<file path="config.mk">
export PLATFORM = ihp-sg13g2
export DESIGN_NAME = jalr_target_queue
export DESIGN_NICKNAME = d
export VERILOG_FILES = /design/src/rtl/jalr_target_queue.sv
export SDC_FILE = /design/constraint.sdc
export NUM_CORES = 1
export LEC_CHECK = 0
export ABC_AREA = 1
export BUFFER_PORTS_ARGS = -buffer_cell sg13g2_buf_2
export CAP_MARGIN = 20
export CORE_MARGIN = 24
export CORE_UTILIZATION = 40
export DETAILED_ROUTE_END_ITERATION = 10
export REMOVE_ABC_BUFFERS = 1
export SLEW_MARGIN = 20
export SYNTH_ARGS = -nofsm -noshare
export SYNTH_HDL_FRONTEND = slang
export SYNTH_SLANG_ARGS = --single-unit
</file>
<file path="constraint.sdc">
create_clock -name i_clk -period 3.5 [get_ports i_clk]
set_input_delay 0.175 -clock i_clk [delete_from_list [all_inputs] [get_ports i_clk]]
set_output_delay 0.175 -clock i_clk [all_outputs]
set_load 0.02 [all_outputs]
</file>
<file path="src/rtl/jalr_target_queue.sv">
// In-order queue of pending JALR instructions; snoops NUM_CDB result buses to resolve the base operand
// and presents the head's computed target and mispredict flag to commit.
module jalr_target_queue #(
  parameter int DEPTH   = 4,
  parameter int TAG_W   = 4,
  parameter int XLEN    = 32,
  parameter int NUM_CDB = 1
) (
  input  logic                       i_clk,
  input  logic                       i_reset,
  input  logic                       i_enq_valid,
  input  logic [TAG_W-1:0]           i_enq_tag,
  input  logic [XLEN-1:0]            i_enq_base,
  input  logic [XLEN-1:0]            i_enq_imm,
  input  logic [XLEN-1:0]            i_enq_pred_target,
  output logic                       o_enq_ready,
  input  logic [NUM_CDB-1:0]         i_cdb_valid,
  input  logic [NUM_CDB*TAG_W-1:0]   i_cdb_tag,
  input  logic [NUM_CDB*XLEN-1:0]    i_cdb_result,
  input  logic [NUM_CDB-1:0]         i_cdb_load_step1,
  input  logic                       i_deq_en,
  input  logic                       i_flush,
  output logic                       o_head_valid,
  output logic                       o_head_ready,
  output logic [XLEN-1:0]            o_head_target,
  output logic [XLEN-1:0]            o_head_pred_target,
  output logic                       o_head_mispredict,
  output logic [$clog2(DEPTH+1)-1:0] o_count
);

  localparam int PTR_W = $clog2(DEPTH);
  localparam int CNT_W = $clog2(DEPTH+1);

  logic [DEPTH-1:0] r_vld;
  logic [TAG_W-1:0] r_tag  [DEPTH];
  logic [XLEN-1:0]  r_base [DEPTH];
  logic [XLEN-1:0]  r_imm  [DEPTH];
  logic [XLEN-1:0]  r_pred [DEPTH];
  logic [PTR_W-1:0] r_rptr;
  logic [PTR_W-1:0] r_wptr;
  logic [CNT_W-1:0] r_count;

  logic             w_port_live [NUM_CDB];
  logic [TAG_W-1:0] w_port_tag  [NUM_CDB];
  logic [XLEN-1:0]  w_port_res  [NUM_CDB];
  logic [DEPTH-1:0] w_ent_hit;
  logic [XLEN-1:0]  w_ent_res   [DEPTH];
  logic             w_enq_hit;
  logic [XLEN-1:0]  w_enq_res;
  logic             w_enq;
  logic             w_deq;
  logic [PTR_W-1:0] w_rptr_nxt;
  logic [PTR_W-1:0] w_wptr_nxt;
  logic [XLEN-1:0]  w_head_sum;

  always_comb begin
    for (int p = 0; p < NUM_CDB; p++) begin
      w_port_live[p] = i_cdb_valid[p] & ~i_cdb_load_step1[p];
      w_port_tag[p]  = i_cdb_tag[p*TAG_W +: TAG_W];
      w_port_res[p]  = i_cdb_result[p*XLEN +: XLEN];
    end
  end

  // Scan ports high to low so the lowest matching index is the last assignment and wins.
  always_comb begin
    w_enq_hit = 1'b0;
    w_enq_res = '0;
    for (int p = NUM_CDB-1; p >= 0; p--) begin
      if (w_port_live[p] && (i_enq_tag != '0) && (w_port_tag[p] == i_enq_tag)) begin
        w_enq_hit = 1'b1;
        w_enq_res = w_port_res[p];
      end
    end
  end

  always_comb begin
    for (int i = 0; i < DEPTH; i++) begin
      w_ent_hit[i] = 1'b0;
      w_ent_res[i] = '0;
      for (int p = NUM_CDB-1; p >= 0; p--) begin
        if (r_vld[i] && w_port_live[p] && (r_tag[i] != '0) && (w_port_tag[p] == r_tag[i])) begin
          w_ent_hit[i] = 1'b1;
          w_ent_res[i] = w_port_res[p];
        end
      end
    end
  end

  assign o_enq_ready  = (r_count != CNT_W'(DEPTH));
  assign o_head_valid = (r_count != '0);
  assign o_head_ready = o_head_valid && (r_tag[r_rptr] == '0);
  assign w_enq        = i_enq_valid && o_enq_ready;
  assign w_deq        = i_deq_en && o_head_ready;
  assign w_rptr_nxt   = (r_rptr == PTR_W'(DEPTH-1)) ? '0 : r_rptr + 1'b1;
  assign w_wptr_nxt   = (r_wptr == PTR_W'(DEPTH-1)) ? '0 : r_wptr + 1'b1;

  always_ff @(posedge i_clk) begin
    if (i_reset || i_flush) begin
      r_rptr  <= '0;
      r_wptr  <= '0;
      r_count <= '0;
      r_vld   <= '0;
    end else begin
      if (w_deq) begin
        r_vld[r_rptr] <= 1'b0;
        r_rptr        <= w_rptr_nxt;
      end
      if (w_enq) begin
        r_vld[r_wptr] <= 1'b1;
        r_wptr        <= w_wptr_nxt;
      end
      if (w_enq && !w_deq) begin
        r_count <= r_count + 1'b1;
      end else if (!w_enq && w_deq) begin
        r_count <= r_count - 1'b1;
      end
    end
  end

  // Payload needs no reset: r_vld and r_count alone decide what is live.
  always_ff @(posedge i_clk) begin
    for (int i = 0; i < DEPTH; i++) begin
      if (w_ent_hit[i]) begin
        r_tag[i]  <= '0;
        r_base[i] <= w_ent_res[i];
      end
    end
    if (w_enq) begin
      r_tag[r_wptr]  <= w_enq_hit ? '0 : i_enq_tag;
      r_base[r_wptr] <= w_enq_hit ? w_enq_res : i_enq_base;
      r_imm[r_wptr]  <= i_enq_imm;
      r_pred[r_wptr] <= i_enq_pred_target;
    end
  end

  assign w_head_sum         = r_base[r_rptr] + r_imm[r_rptr];
  assign o_head_target      = {w_head_sum[XLEN-1:1], 1'b0};
  assign o_head_pred_target = r_pred[r_rptr];
  assign o_head_mispredict  = o_head_ready && (o_head_target != o_head_pred_target);
  assign o_count            = r_count;

endmodule

</file>
======== Yosys cells after proc, flatten, opt, wreduce, memory -nomap -nowiden ========
Memories as Yosys holds them, arrays and structs flattened. A register that Yosys moved wholly into a read port is not among the register bits.
Cells that the tools add are included.
word-level totals
  bits in registers ....................... 11
  bits in writable memories ............... 400
  input bits .............................. 143
  output and inout port bits .............. 71
  memories ................................ 4
memories
  name    words  bits a word  read ports  clocked after memory_dff  wr ports  line  text
  r_base  4      32           1           1                         5         36    logic [XLEN-1:0] r_base [DEPTH];
  r_imm   4      32           1           1                         1         37    logic [XLEN-1:0] r_imm [DEPTH];
  r_pred  4      32           1           1                         1         38    logic [XLEN-1:0] r_pred [DEPTH];
  r_tag   4      4            5           1                         5         35    logic [TAG_W-1:0] r_tag [DEPTH];
operators by class
  add/sub/neg operators ................... 5
  order comparisons ....................... 4
  equality and inequality tests ........... 9
  muxes and demuxes ....................... 41
  bitwise logic cells ..................... 5
  reductions and logical operators ........ 33
operators by type and width
  operator                                                                              number
  32-bit 2-to-1 mux                                                                     6
  32-bit adder                                                                          1
  32-bit inequality test                                                                1
  1-bit logical AND                                                                     22
  4-bit equality test                                                                   5
  2-bit 2-to-1 mux                                                                      10
  4-bit nonzero test                                                                    5
  1-bit 2-to-1 mux                                                                      17
  4-bit 2-to-1 mux                                                                      4
  2-bit by 3-bit < comparator with 1-bit output (second input constant)                 2
  3-bit 2-to-1 mux                                                                      2
  2-bit by 1-bit adder with 2-bit output (second input constant)                        2
  4-bit AND                                                                             1
  1-bit demux with 2-bit select                                                         2
  2-bit equality test (second input constant)                                           2
  2-bit by 1-bit greater-or-equal comparator with 1-bit output (second input constant)  2
  4-bit logical NOT                                                                     1
  4-bit NOT                                                                             1
  4-bit bitwise OR                                                                      1
  3-bit by 1-bit adder with 3-bit output (second input constant)                        1
  3-bit inequality test (second input constant)                                         1
  3-bit nonzero test                                                                    1
  3-bit by 1-bit subtractor with 3-bit output (second input constant)                   1
  1-bit logical NOT                                                                     2
  other kinds (4)                                                                       4

======== Logic depth before layout (Yosys ltp) ========
Gate-level depths: netlist (run 1).
  word-level depth ........................ 10
  depth in mapped cells ................... 44
  gate-level depth less buffers ........... 41

======== Worst setup path after synthesis (run 1) ========
No wires, ideal clock.
  path kind ............................... reg2out
  start point ............................. register (tool-made name)
  end point ............................... output o_head_mispredict
  arrival ................................. 2.863 ns
  required time ........................... 3.325 ns
  setup slack ............................. 0.462 ns
  stages on the path, launching flop included .. 34
  buffers on the path ..................... 10
  cell sequence ........................... dfrbpq_1 -> buf_16 -> buf_16 -> buf_16 -> buf_8 -> buf_16 -> buf_16 -> buf_16 -> buf_8 -> buf_16 -> buf_8 -> a21oi_1 -> a22oi_1 -> xor2_1 -> nor3_2 -> nand2_1 -> nor4_1 -> nand3_1 -> nand2b_1 -> nor3_2 -> nand3_1 -> nand3b_1 -> nor2_1 -> nand2_1 -> nor3_1 -> nand2_1 -> nor2_1 -> nand3_1 -> nor3_2 -> nand2_2 -> nor2_2 -> nand2_2 -> nor2_2 -> a21oi_2
RTL lines
  item           line  text
  end, declared  27    output logic o_head_mispredict,

==> run_summary.xml, run 1 <==
<?xml version="1.0" encoding="UTF-8"?>
<metrics>
  <group name="status">
    <metric name="run_status" unit="">finished with violations</metric>
    <metric name="failing_checks" unit="">negative setup slack</metric>
  </group>
  <group name="global_routing">
    <metric name="grt_start_max_net_pins" unit="">9</metric>
    <metric name="global_route.overflow_total" unit="">0</metric>
    <metric name="grt_pass1_wl" unit="um">143000</metric>
    <metric name="grt_antenna_before_repair" unit="">0</metric>
    <metric name="total_grt_usage" unit="%">9.20</metric>
    <metric name="grt_pass1_vias" unit="">20000</metric>
  </group>
  <group name="setup_path">
    <metric name="worstSetupEndpointType" unit="">primary output</metric>
    <metric name="critPathMostFrequentCell" unit="">sg13g2_nand2_2</metric>
    <metric name="slowest_delay" unit="ns">0.19</metric>
    <metric name="slowest_stage" unit="">sg13g2_dfrbpq_2</metric>
    <metric name="critical_path_required" unit="ns">3.32</metric>
    <metric name="worstPathArrival" unit="ns">3.60</metric>
    <metric name="worst-path-max-fanout" unit="">7</metric>
    <metric name="crit_end" unit="">o_head_mispredict</metric>
    <metric name="regToRegSetupSlack" unit="ns">1.01</metric>
    <metric name="r2r_cells" unit="">14</metric>
    <metric name="crit_path_start_kind" unit="">flip-flop</metric>
    <metric name="critPathKind" unit="">reg -&gt; out</metric>
  </group>
  <group name="synthesis">
    <metric name="number_of_distinct_library_cells_after_synthesis" unit="">36</metric>
    <metric name="yosys_warnings" unit="">1</metric>
    <metric name="fraction_of_the_mapped_netlist_area_in_compound_gates" unit="%">19.1</metric>
    <metric name="synth_comb_area_leader" unit="">compound AO/OA/AOI/OAI gates</metric>
    <metric name="netlist_instances" unit="">2665</metric>
    <metric name="synth-xor-area-share" unit="%">2.48</metric>
    <metric name="synth_ff_type" unit="">sg13g2_dfrbpq_1</metric>
    <metric name="synth.area.mux_share" unit="%">1.49</metric>
    <metric name="post_synth_instance_area" unit="um^2">40300</metric>
    <metric name="synth_simple_gate_area_share" unit="%">17.4</metric>
    <metric name="synth.ff_latch_count" unit="">413</metric>
    <metric name="synth.avg_cell_area" unit="um^2">15.1</metric>
    <metric name="synth_sequential_area_ratio" unit="%">50.2</metric>
  </group>
  <group name="drt">
    <metric name="drc" unit="">0</metric>
    <metric name="initialDrtViolationCount" unit="">943</metric>
    <metric name="detail_route.first_pass.iterations" unit="">5</metric>
    <metric name="vias_per_cell" unit="">5.70</metric>
    <metric name="routedWlPerCell" unit="um">27.4</metric>
    <metric name="totalWireLength" unit="um">95700</metric>
    <metric name="vias" unit="">19900</metric>
    <metric name="ant_nets" unit="">0</metric>
  </group>
  <group name="clock_tree">
    <metric name="max-clock-path-buffers" unit="">3</metric>
    <metric name="cts.root.buffer_cell" unit="">sg13g2_buf_16</metric>
    <metric name="clock_input_transition_at_the_sequential_cells_of_the_worst_setup_and_hold_paths" unit="ns">0.03</metric>
    <metric name="htree_levels" unit="">3</metric>
    <metric name="cts-hold-fix-buffers" unit="">0</metric>
    <metric name="tritoncts.num_buffers" unit="">61</metric>
    <metric name="tritoncts" unit="">done</metric>
    <metric name="worstSkewPairLatency" unit="ns">0.29</metric>
    <metric name="cts_sinks" unit="">413</metric>
  </group>
  <group name="floorplan">
    <metric name="taps" unit="">0</metric>
    <metric name="design.portCount" unit="">214</metric>
    <metric name="die_h" unit="um">366</metric>
    <metric name="die_area" unit="um^2">134000</metric>
    <metric name="dieWidth" unit="um">366</metric>
    <metric name="placeableCoreArea" unit="um^2">99500</metric>
    <metric name="start_util" unit="%">40.5</metric>
    <metric name="rows" unit="">83</metric>
  </group>
  <group name="hold_path">
    <metric name="timing.hold.worst.class" unit="">in -&gt; reg</metric>
  </group>
  <group name="sta">
    <metric name="rsz0062_at_grt" unit="">true</metric>
    <metric name="final_setup_violations" unit="">2</metric>
    <metric name="final.setup.worst_slack" unit="ns">-0.273</metric>
    <metric name="finalMaxSlewViolations" unit="">0</metric>
    <metric name="final_hold_viol_count" unit="">0</metric>
    <metric name="relSlewSlack" unit="%">76.5</metric>
    <metric name="fanout_violations" unit="">0</metric>
    <metric name="final.min_clock_period" unit="ns">3.77</metric>
    <metric name="max_clock_freq" unit="GHz">0.265</metric>
    <metric name="skew" unit="ns">0.00598</metric>
    <metric name="totalNegativeSetupSlack" unit="ns">-0.354</metric>
    <metric name="min_period_over_period" unit="%">108</metric>
    <metric name="timing_worst_slew_pin_value" unit="ns">0.589</metric>
  </group>
  <group name="finish">
    <metric name="number_of_antenna_cells_inserted" unit="">0</metric>
    <metric name="multi_input_area" unit="um^2">16400</metric>
    <metric name="post_layout_utilization_of_the_core" unit="%">49.0</metric>
    <metric name="nNetsFinal" unit="">3630</metric>
    <metric name="post_route_cells_drive_above_1_share" unit="%">12.6</metric>
    <metric name="final.fill_count" unit="">5942</metric>
    <metric name="register_area" unit="um^2">20200</metric>
    <metric name="area_delta_synth_final" unit="%">21.0</metric>
    <metric name="stdcell_area" unit="um^2">48800</metric>
  </group>
  <group name="power_and_ir_drop">
    <metric name="total_leakage_power" unit="nW">3410</metric>
    <metric name="total_power" unit="mW">13.6</metric>
    <metric name="powerDensity" unit="nW/um^2">278</metric>
    <metric name="largest_voltage_drop_on_the_vdd_net" unit="mV">8.45</metric>
  </group>
  <group name="flow_run">
    <metric name="drv_cap" unit="">0</metric>
  </group>
  <group name="placed_design">
    <metric name="detailed_place_hpwl" unit="um">76400</metric>
    <metric name="routabilityCongestion" unit="">0.503</metric>
    <metric name="post_dp_cell_area" unit="um^2">45500</metric>
    <metric name="placement.io_buffers" unit="">212</metric>
  </group>
</metrics>
[where the power goes]
| part | switching (mW) | internal (mW) |
|---|---|---|
| Combinational | 1.20 | 0.815 |
| Clock | 1.44 | 2.72 |
| Sequential | 0.213 | 7.16 |
| Total | 2.86 | 10.7 |
[kinds of logic after synthesis]
kind of cell	after synthesis
and+or+nand+nor	889
AOI/OAI and AO/OA	802
buffers and inverters	457
DFF	413
xor gates and xnor gates	69
muxes	33
other	2
[worst min-delay path by stage]
stage,startpoint,endpoint,slack (ns),depth (start not counted)
floorplan,r_imm[2][10]$_DFFE_PP_,r_imm[2][10]$_DFFE_PP_,0.27,2
global placement,r_pred[2][8]$_DFFE_PP_,r_pred[2][8]$_DFFE_PP_,0.28,2
CTS,i_enq_imm[2],r_imm[0][2]$_DFFE_PP_,0.009,3
finish,i_enq_imm[2],r_imm[0][2]$_DFFE_PP_,0.06,3
detailed placement,r_pred[2][2]$_DFFE_PP_,r_pred[2][2]$_DFFE_PP_,0.28,2
global route,i_enq_imm[2],r_imm[0][2]$_DFFE_PP_,0.01,3
[layout make-up]
| class | count | area share, % |
|---|---|---|
| Clock buffer | 66 | 6.09 |
| Tie cell | 414 | 6.16 |
| Multi-Input combinational cell | 1793 | 33.7 |
| Sequential cell | 413 | 41.5 |
| Timing Repair Buffer | 562 | 9.81 |
| Inverter | 242 | 2.80 |
[cells in the mapped netlist, types with 14 or more instances]
| cell type | number | area [um^2] |
|---|---|---|
| sg13g2_buf_8 | 14 | 330 |
| sg13g2_mux2_1 | 32 | 581 |
| sg13g2_dfrbpq_1 | 413 | 20200 |
| sg13g2_nor2b_1 | 15 | 136 |
| sg13g2_o21ai_1 | 306 | 2780 |
| sg13g2_nor3_1 | 15 | 136 |
| sg13g2_a21oi_1 | 290 | 2630 |
| sg13g2_nand3_1 | 79 | 717 |
| sg13g2_inv_1 | 238 | 1300 |
| sg13g2_buf_2 | 19 | 172 |
| sg13g2_xor2_1 | 33 | 479 |
| sg13g2_xnor2_1 | 36 | 523 |
| sg13g2_buf_1 | 157 | 1140 |
| sg13g2_a21o_1 | 25 | 318 |
| sg13g2_nand2b_1 | 14 | 127 |
| sg13g2_nand2_1 | 491 | 3560 |
| sg13g2_a22oi_1 | 177 | 1920 |
| sg13g2_nor2_1 | 192 | 1390 |
| sg13g2_nand2_2 | 50 | 544 |
[timing repair]
item                       CTS  global route
pin swaps                   13            14
setup buffers                6             9
setup endpoints to repair    5             7
resized for setup           21            39
[through the flow]
step / setup WS, ns / std cells / hold WS (ns)
2_1_floorplan: -4.04 / 2862 / 0.268
3_3_place_gp: -0.148 / 3411 / 0.277
3_5_place_dp: -0.184 / 3411 / 0.281
4_1_cts: -0.384 / 3482 / 0.00924
5_1_grt: -0.568 / 3490 / 0.0122
6_report: -0.273 / 3490 / 0.0591
[routing by layer]
metal	track usage [%]	vias up	wire length, um
Metal5	0	-	32
Metal2	21.1	9050	47100
Metal1	-	10400	-
Metal4	0.203	5	2940
Metal3	16.0	427	45700
[layout by cell type, fill, tap and decap left out, types with 25 or more instances in the layout]
| cell type | n |
|---|---|
| sg13g2_mux2_1 | 32 |
| sg13g2_nand2_2 | 65 |
| sg13g2_a21o_1 | 25 |
| sg13g2_dfrbpq_1 | 411 |
| sg13g2_a22oi_1 | 177 |
| sg13g2_nand3_1 | 79 |
| sg13g2_buf_16 | 65 |
| sg13g2_a21oi_1 | 289 |
| sg13g2_buf_2 | 250 |
| sg13g2_xnor2_1 | 36 |
| sg13g2_tiehi | 413 |
| sg13g2_xor2_1 | 33 |
| sg13g2_o21ai_1 | 306 |
| sg13g2_inv_1 | 238 |
| sg13g2_nand2_1 | 476 |
| sg13g2_buf_1 | 293 |
| sg13g2_nor2_1 | 189 |
[worst max-delay path, delay by kind of cell, from the launching register on]
kind                   cells  cell delay [ns]
AO/OA/AOI/OAI              2             0.19
AND/OR/NAND/NOR           28             2.26
buffers and inverters      4             0.37
XOR/XNOR                   2             0.30
flip-flops                 1             0.19
[flip-flops by register name, indices dropped and copies added (netlist names), named ones only]
register  flops
r_rptr        2
r_pred      128
r_base      128
r_vld         4
r_tag        16
o_count       3
r_imm       128
r_wptr        2
No activity file was read; power rests on OpenSTA's default activity.
==> run 2, diff against run 1 <==
Settings changed: CORE_ASPECT_RATIO from default to 0.9.
==> run 2 against run 1 <==
  * The run still ends with negative setup slack unresolved
  * First-iteration DRC count increased by 17%
  * Count of clock-buffer cells in the layout unchanged
  * Critical path depth increased by 7
  * Critical path type unchanged
  * Largest cell class unchanged
  * Largest power group unchanged
==> run_summary.xml, run 2 (same netlist as run 1, synthesis figures left out) <==
<?xml version="1.0" encoding="UTF-8"?>
<metrics>
  <group name="finish">
    <metric name="nNetsFinal" unit="">3720</metric>
    <metric name="most-common-layout-cells" unit="">480 x sg13g2_nand2_1, 413 x sg13g2_tiehi, 412 x sg13g2_dfrbpq_1</metric>
    <metric name="area_delta_synth_final" unit="%">22.9</metric>
    <metric name="number_of_antenna_cells_inserted" unit="">0</metric>
    <metric name="final_cell_count_no_fill" unit="">3580</metric>
    <metric name="post_route_cells_drive_above_1_share" unit="%">12.2</metric>
    <metric name="reg_top3" unit="">r_base (128), r_imm (128), r_pred (128)</metric>
    <metric name="stdcell_area" unit="um^2">49600</metric>
    <metric name="layout_commonest_cell" unit="">sg13g2_nand2_1</metric>
  </group>
  <group name="global_routing">
    <metric name="grt_antenna_before_repair" unit="">0</metric>
    <metric name="global_route.overflow_total" unit="">0</metric>
    <metric name="total_grt_usage" unit="%">9.46</metric>
    <metric name="grt_start_max_net_pins" unit="">9</metric>
    <metric name="grt_pass1_wl" unit="um">147000</metric>
    <metric name="grt_pass1_vias" unit="">20300</metric>
  </group>
  <group name="placed_design">
    <metric name="detailed_place_hpwl" unit="um">79300</metric>
    <metric name="post_dp_cell_area" unit="um^2">46000</metric>
    <metric name="placedCellCount" unit="">3473</metric>
    <metric name="routabilityCongestion" unit="">0.491</metric>
    <metric name="placement.io_buffers" unit="">212</metric>
  </group>
  <group name="sta">
    <metric name="finalMaxSlewViolations" unit="">0</metric>
    <metric name="skew" unit="ns">0.00863</metric>
    <metric name="final.setup.worst_slack" unit="ns">-0.300</metric>
    <metric name="max_clock_freq" unit="GHz">0.263</metric>
    <metric name="relSlewSlack" unit="%">71.6</metric>
    <metric name="hold_ws" unit="ns">0.0681</metric>
    <metric name="final.min_clock_period" unit="ns">3.80</metric>
    <metric name="timing_worst_slew_pin_value" unit="ns">0.713</metric>
    <metric name="final_hold_viol_count" unit="">0</metric>
    <metric name="final_setup_violations" unit="">3</metric>
    <metric name="fanout_violations" unit="">0</metric>
    <metric name="rsz0062_at_grt" unit="">true</metric>
    <metric name="min_period_over_period" unit="%">109</metric>
  </group>
  <group name="drt">
    <metric name="initialDrtViolationCount" unit="">1101</metric>
    <metric name="drc" unit="">0</metric>
    <metric name="routedWlPerCell" unit="um">27.8</metric>
    <metric name="totalWireLength" unit="um">99600</metric>
    <metric name="metal3_wire_length" unit="um">42900</metric>
    <metric name="vias" unit="">20200</metric>
    <metric name="vias_per_cell" unit="">5.65</metric>
    <metric name="routedLengthmetal2" unit="um">52600</metric>
    <metric name="detail_route.first_pass.iterations" unit="">5</metric>
    <metric name="ant_nets" unit="">0</metric>
    <metric name="detailroute.wirelength.metal4" unit="um">4080</metric>
  </group>
  <group name="floorplan">
    <metric name="dieWidth" unit="um">383</metric>
    <metric name="rows" unit="">79</metric>
    <metric name="die_h" unit="um">349</metric>
    <metric name="taps" unit="">0</metric>
    <metric name="die_area" unit="um^2">134000</metric>
    <metric name="start_util" unit="%">40.4</metric>
    <metric name="placeableCoreArea" unit="um^2">99900</metric>
    <metric name="design.portCount" unit="">214</metric>
  </group>
  <group name="setup_path">
    <metric name="slowest_delay" unit="ns">0.19</metric>
    <metric name="crit_path_start_kind" unit="">flip-flop</metric>
    <metric name="worst-path-max-fanout" unit="">8</metric>
    <metric name="worst-path-buf-inv" unit="">18</metric>
    <metric name="critPathKind" unit="">reg -&gt; out</metric>
    <metric name="worstPathArrival" unit="ns">3.63</metric>
    <metric name="critical_path_required" unit="ns">3.32</metric>
    <metric name="slowest_stage" unit="">sg13g2_dfrbpq_2</metric>
    <metric name="critPathTopFamily" unit="">simple AND/OR/NAND/NOR gates</metric>
    <metric name="critPathMostFrequentCell" unit="">sg13g2_nand2_2</metric>
    <metric name="worstSetupEndpointType" unit="">primary output</metric>
    <metric name="regToRegSetupSlack" unit="ns">0.94</metric>
  </group>
  <group name="power_and_ir_drop">
    <metric name="power.net_switching" unit="mW">2.96</metric>
    <metric name="cellInternalPower" unit="mW">10.8</metric>
    <metric name="share_clk_of_total_power" unit="%">30.4</metric>
    <metric name="share_of_power_burned_in_registers" unit="%">53.7</metric>
    <metric name="powerDensity" unit="nW/um^2">277</metric>
    <metric name="total_power" unit="mW">13.7</metric>
    <metric name="total_leakage_power" unit="nW">3400</metric>
    <metric name="largest_voltage_drop_on_the_vdd_net" unit="mV">10.1</metric>
    <metric name="swShare" unit="%">21.5</metric>
    <metric name="power.combinational.fraction" unit="%">15.9</metric>
  </group>
  <group name="clock_tree">
    <metric name="tritoncts" unit="">done</metric>
    <metric name="htree_levels" unit="">3</metric>
    <metric name="clock_input_transition_at_the_sequential_cells_of_the_worst_setup_and_hold_paths" unit="ns">0.03</metric>
    <metric name="cts_sinks" unit="">413</metric>
    <metric name="tritoncts.num_buffers" unit="">61</metric>
    <metric name="cts-hold-fix-buffers" unit="">0</metric>
    <metric name="worstSkewPairLatency" unit="ns">0.29</metric>
    <metric name="cts.root.buffer_cell" unit="">sg13g2_buf_16</metric>
    <metric name="max-clock-path-buffers" unit="">3</metric>
  </group>
  <group name="status">
    <metric name="failing_checks" unit="">negative setup slack</metric>
    <metric name="run_status" unit="">finished with violations</metric>
  </group>
  <group name="flow_run">
    <metric name="drv_cap" unit="">0</metric>
  </group>
  <group name="hold_path">
    <metric name="timing.hold.worst.class" unit="">in -&gt; reg</metric>
  </group>
</metrics>
==> run 2: cell count changes in the layout (fill, tap and decap cells not counted), moves of 4 or more <==
cell	before	now
sg13g2_nand2_1	476	480
sg13g2_buf_8	14	18
sg13g2_buf_1	293	381
sg13g2_nand2_2	65	61
==> run 2: cell type report <==
type	instances	area [um^2]
multi-input cells	1793	16400
fillers	5908	50300
flip-flops and latches	413	20200
repair buffers	652	5560
clock buffers	66	2970
tie cells	414	3000
inverters	242	1370
==> run 2: final timing paths <==
| check | end | depth (start not counted) | from |
|---|---|---|---|
| setup / recovery | o_head_target[22] | 43 | flip-flop |
| hold / removal | r_imm[0][2]$_DFFE_PP_ | 3 | i_enq_imm[2] |
| setup reg to reg | r_base[2][18]$_DFFE_PP_ | 12 | o_count[0]$_SDFFE_PP0P_ |
| hold reg to reg | r_pred[2][2]$_DFFE_PP_ | 2 | r_pred[2][2]$_DFFE_PP_ |
==> run 2: routing by layer <==
metal	part of all wire [%]	vias to the layer above	track usage, %
Metal2	53	9160	23.4
Metal5	0.077	-	0
Metal4	4.1	18	0.264
Metal1	-	10600	-
Metal3	43	485	15.1
==> run 2: through the flow <==
step	TNS (ns)	setup slack (ns)	util (%)
final	-0.575	-0.300	49.6
after global routing	-2.37	-0.655	49.6
after CTS	-0.606	-0.272	49.4
after detailed placement	-0.0541	-0.0541	46.1
after global placement	-0.0161	-0.0161	46.1
after floorplan	-744.90	-4.04	-
==> run 2: worst min-delay path: cells and delay by family <==
kind            cells  cell delay, ns
buf+inv             1            0.07
compound gates      1            0.04
simple gates        1            0.04
==> run 2: timing repair <==
| item | 4_1_cts | 5_1_grt |
|---|---|---|
| setup buffers | 27 | 14 |
| setup endpoints to repair | 5 | 8 |
| gates resized for setup | 29 | 17 |
| pin swaps | 24 | 10 |
| gates cloned | 0 | 0 |
==> run 2: power groups by stage <==
| stage | Combinational (mW) | Clock [mW] | Sequential, mW |
|---|---|---|---|
| after global routing | 2.42 | 4.36 | 7.42 |
| after global placement | 2.03 | 0 | 7.42 |
| after CTS | 2.14 | 4.19 | 7.38 |
| after detailed placement | 2.04 | 0 | 7.42 |
| after floorplan | 1.24 | 0 | 7.35 |
| final | 2.19 | 4.18 | 7.38 |
==> run 3, diff against run 2 <==
Settings changed: CORE_ASPECT_RATIO 0.9 to default, CORE_UTILIZATION 40 to 50, PLACE_DENSITY from default to 0.71.
==> run 3 against run 2 <==
  * The flow still finishes with violations (negative setup slack)
  * Non-clock buffer count down 60
  * First-iteration DRC count grew 19%
  * Global-route usage rose by 1.4 points
  * Clock skew fell by 0.00063 ns
  * Die area shrank 18%
  * Setup slack better by 0.015 ns
  * Critical path type unchanged
  * Largest cell class unchanged
==> run_summary.xml, run 3 (same netlist as run 1, synthesis figures left out) <==
<?xml version="1.0" encoding="UTF-8"?>
<metrics>
  <group name="finish">
    <metric name="nNetsFinal" unit="">3660</metric>
    <metric name="most-common-layout-cells" unit="">468 x sg13g2_nand2_1, 413 x sg13g2_tiehi, 411 x sg13g2_dfrbpq_1</metric>
    <metric name="final.fill_count" unit="">4211</metric>
    <metric name="reg_top3" unit="">r_base (128), r_imm (128), r_pred (128)</metric>
    <metric name="number_of_antenna_cells_inserted" unit="">0</metric>
    <metric name="post_route_cells_drive_above_1_share" unit="%">12.5</metric>
    <metric name="layout_commonest_cell" unit="">sg13g2_nand2_1</metric>
    <metric name="stdcell_area" unit="um^2">49200</metric>
    <metric name="area_delta_synth_final" unit="%">21.9</metric>
  </group>
  <group name="power_and_ir_drop">
    <metric name="largest_voltage_drop_on_the_vdd_net" unit="mV">11.1</metric>
    <metric name="total_power" unit="mW">13.7</metric>
    <metric name="powerDensity" unit="nW/um^2">278</metric>
    <metric name="total_leakage_power" unit="nW">2160</metric>
  </group>
  <group name="status">
    <metric name="failing_checks" unit="">negative setup slack</metric>
    <metric name="run_status" unit="">finished with violations</metric>
  </group>
  <group name="placed_design">
    <metric name="routabilityCongestion" unit="">0.537</metric>
    <metric name="detailed_place_hpwl" unit="um">74700</metric>
    <metric name="post_dp_cell_area" unit="um^2">45400</metric>
    <metric name="placement.io_buffers" unit="">212</metric>
  </group>
  <group name="sta">
    <metric name="timing_worst_slew_pin_value" unit="ns">0.838</metric>
    <metric name="finalMaxSlewViolations" unit="">0</metric>
    <metric name="relSlewSlack" unit="%">66.6</metric>
    <metric name="min_period_over_period" unit="%">108</metric>
    <metric name="final_setup_violations" unit="">4</metric>
    <metric name="fanout_violations" unit="">0</metric>
    <metric name="final.min_clock_period" unit="ns">3.79</metric>
    <metric name="rsz0062_at_grt" unit="">true</metric>
    <metric name="final.setup.worst_slack" unit="ns">-0.286</metric>
    <metric name="final_hold_viol_count" unit="">0</metric>
    <metric name="max_clock_freq" unit="GHz">0.264</metric>
    <metric name="skew" unit="ns">0.00800</metric>
  </group>
  <group name="clock_tree">
    <metric name="clock_input_transition_at_the_sequential_cells_of_the_worst_setup_and_hold_paths" unit="ns">0.02</metric>
    <metric name="htree_levels" unit="">3</metric>
    <metric name="tritoncts.num_buffers" unit="">61</metric>
    <metric name="max-clock-path-buffers" unit="">3</metric>
    <metric name="worstSkewPairLatency" unit="ns">0.29</metric>
    <metric name="cts-hold-fix-buffers" unit="">0</metric>
    <metric name="cts.root.buffer_cell" unit="">sg13g2_buf_16</metric>
    <metric name="tritoncts" unit="">done</metric>
    <metric name="cts_sinks" unit="">413</metric>
  </group>
  <group name="floorplan">
    <metric name="die_area" unit="um^2">110000</metric>
    <metric name="taps" unit="">0</metric>
    <metric name="placeableCoreArea" unit="um^2">79400</metric>
    <metric name="design.portCount" unit="">214</metric>
    <metric name="dieWidth" unit="um">332</metric>
    <metric name="die_h" unit="um">332</metric>
    <metric name="rows" unit="">74</metric>
    <metric name="start_util" unit="%">50.8</metric>
  </group>
  <group name="global_routing">
    <metric name="global_route.overflow_total" unit="">0</metric>
    <metric name="grt_pass1_wl" unit="um">144000</metric>
    <metric name="grt_start_max_net_pins" unit="">9</metric>
    <metric name="grt_antenna_before_repair" unit="">0</metric>
    <metric name="grt_pass1_vias" unit="">20500</metric>
    <metric name="total_grt_usage" unit="%">10.9</metric>
  </group>
  <group name="drt">
    <metric name="routedWlPerCell" unit="um">26.8</metric>
    <metric name="ant_nets" unit="">0</metric>
    <metric name="drc" unit="">0</metric>
    <metric name="metal3_wire_length" unit="um">41000</metric>
    <metric name="detailroute.wirelength.metal4" unit="um">4460</metric>
    <metric name="initialDrtViolationCount" unit="">1313</metric>
    <metric name="detail_route.first_pass.iterations" unit="">7</metric>
    <metric name="totalWireLength" unit="um">94400</metric>
    <metric name="vias" unit="">20500</metric>
    <metric name="routedLengthmetal2" unit="um">48800</metric>
    <metric name="vias_per_cell" unit="">5.82</metric>
  </group>
  <group name="hold_path">
    <metric name="timing.hold.worst.class" unit="">in -&gt; reg</metric>
    <metric name="worst_hold_path.endpoint" unit="">r_imm[0][2]$_DFFE_PP_</metric>
    <metric name="worst_hold_path.num_cells" unit="">3</metric>
    <metric name="worstHoldStart" unit="">i_enq_imm[2]</metric>
  </group>
  <group name="setup_path">
    <metric name="crit_path_start_kind" unit="">flip-flop</metric>
    <metric name="slowest_stage" unit="">sg13g2_dfrbpq_2</metric>
    <metric name="worst-path-max-fanout" unit="">8</metric>
    <metric name="regToRegSetupSlack" unit="ns">0.88</metric>
    <metric name="r2r_cells" unit="">13</metric>
    <metric name="worstReg2RegEnd" unit="">r_pred[0][28]$_DFFE_PP_</metric>
    <metric name="critPathMostFrequentCell" unit="">sg13g2_nor2_2</metric>
    <metric name="slowest_delay" unit="ns">0.19</metric>
    <metric name="worstSetupEndpointType" unit="">primary output</metric>
    <metric name="critPathKind" unit="">reg -&gt; out</metric>
    <metric name="crit-reg2reg-launch" unit="">o_count[0]$_SDFFE_PP0P_</metric>
    <metric name="worstPathArrival" unit="ns">3.61</metric>
    <metric name="critical_path_required" unit="ns">3.32</metric>
  </group>
  <group name="flow_run">
    <metric name="drv_cap" unit="">0</metric>
  </group>
</metrics>
==> run 3: cell types whose count changed in the layout (fill, tap and decap cells not counted), sizes merged <==
cell | before | now
buf | 718 | 658
==> run 3: how the worst max path moves through the flow <==
stage                            startpoint                       to  slack [ns]  cells past startpoint
global placement                  flip-flop        o_head_mispredict        -0.1                     29
floorplan           o_count[0]$_SDFFE_PP0P_  r_base[0][12]$_DFFE_PP_       -4.04                      7
CTS                               flip-flop        o_head_mispredict       -0.22                     36
global route                      flip-flop        o_head_mispredict       -0.60                     41
finish                            flip-flop        o_head_mispredict       -0.29                     31
detailed placement                flip-flop        o_head_mispredict       -0.20                     29
==> run 3: area by class of cell <==
type	count	area (um^2)	area share, %
inverter	242	1370	2.78
tie	414	3000	6.11
sequential	413	20200	41.2
multi-input combinational	1793	16500	33.5
timing repair buffer	592	5120	10.4
clock buffer	66	2970	6.04
==> run 3: worst max-delay path: cells and delay by family (launching register included) <==
family / cells / cell delay [ns]
AO/OA/AOI/OAI: 4 / 0.37
XOR/XNOR: 2 / 0.28
AND/OR/NAND/NOR: 17 / 1.68
flip-flops: 1 / 0.19
buffers and inverters: 8 / 0.79
==> run 3: what timing repair did <==
action                     CTS  global route
pin swaps                   20            29
setup buffers               45            16
setup endpoints to repair    6             9
gates resized for setup     48            35
==> run 3: routing by layer <==
layer   GRT usage, %  part of all wire (%)
Metal5             0                  0.11
Metal4         0.420                   4.7
Metal2          27.1                    52
Metal3          17.1                    43
==> run 3: metrics by stage <==
step / hold slack, ns / setup WS, ns / std cells / utilization, % / TNS (ns)
final: 0.0671 / -0.286 / 3520 / 62.0 / -0.725
after detailed placement: 0.282 / -0.198 / 3408 / 57.2 / -0.198
after global routing: 0.0290 / -0.595 / 3520 / 62.0 / -2.64
after global placement: 0.279 / -0.0959 / 3408 / 57.2 / -0.0959
after floorplan: 0.268 / -4.04 / 2862 / - / -744.90
after CTS: 0.0145 / -0.216 / 3518 / 61.7 / -0.650
==> run 3: where the power goes <==
| part | switching (mW) | internal (mW) |
|---|---|---|
| Clock | 1.42 | 2.72 |
| Sequential | 0.228 | 7.16 |
| Combinational | 1.23 | 0.887 |
| Total | 2.88 | 10.8 |
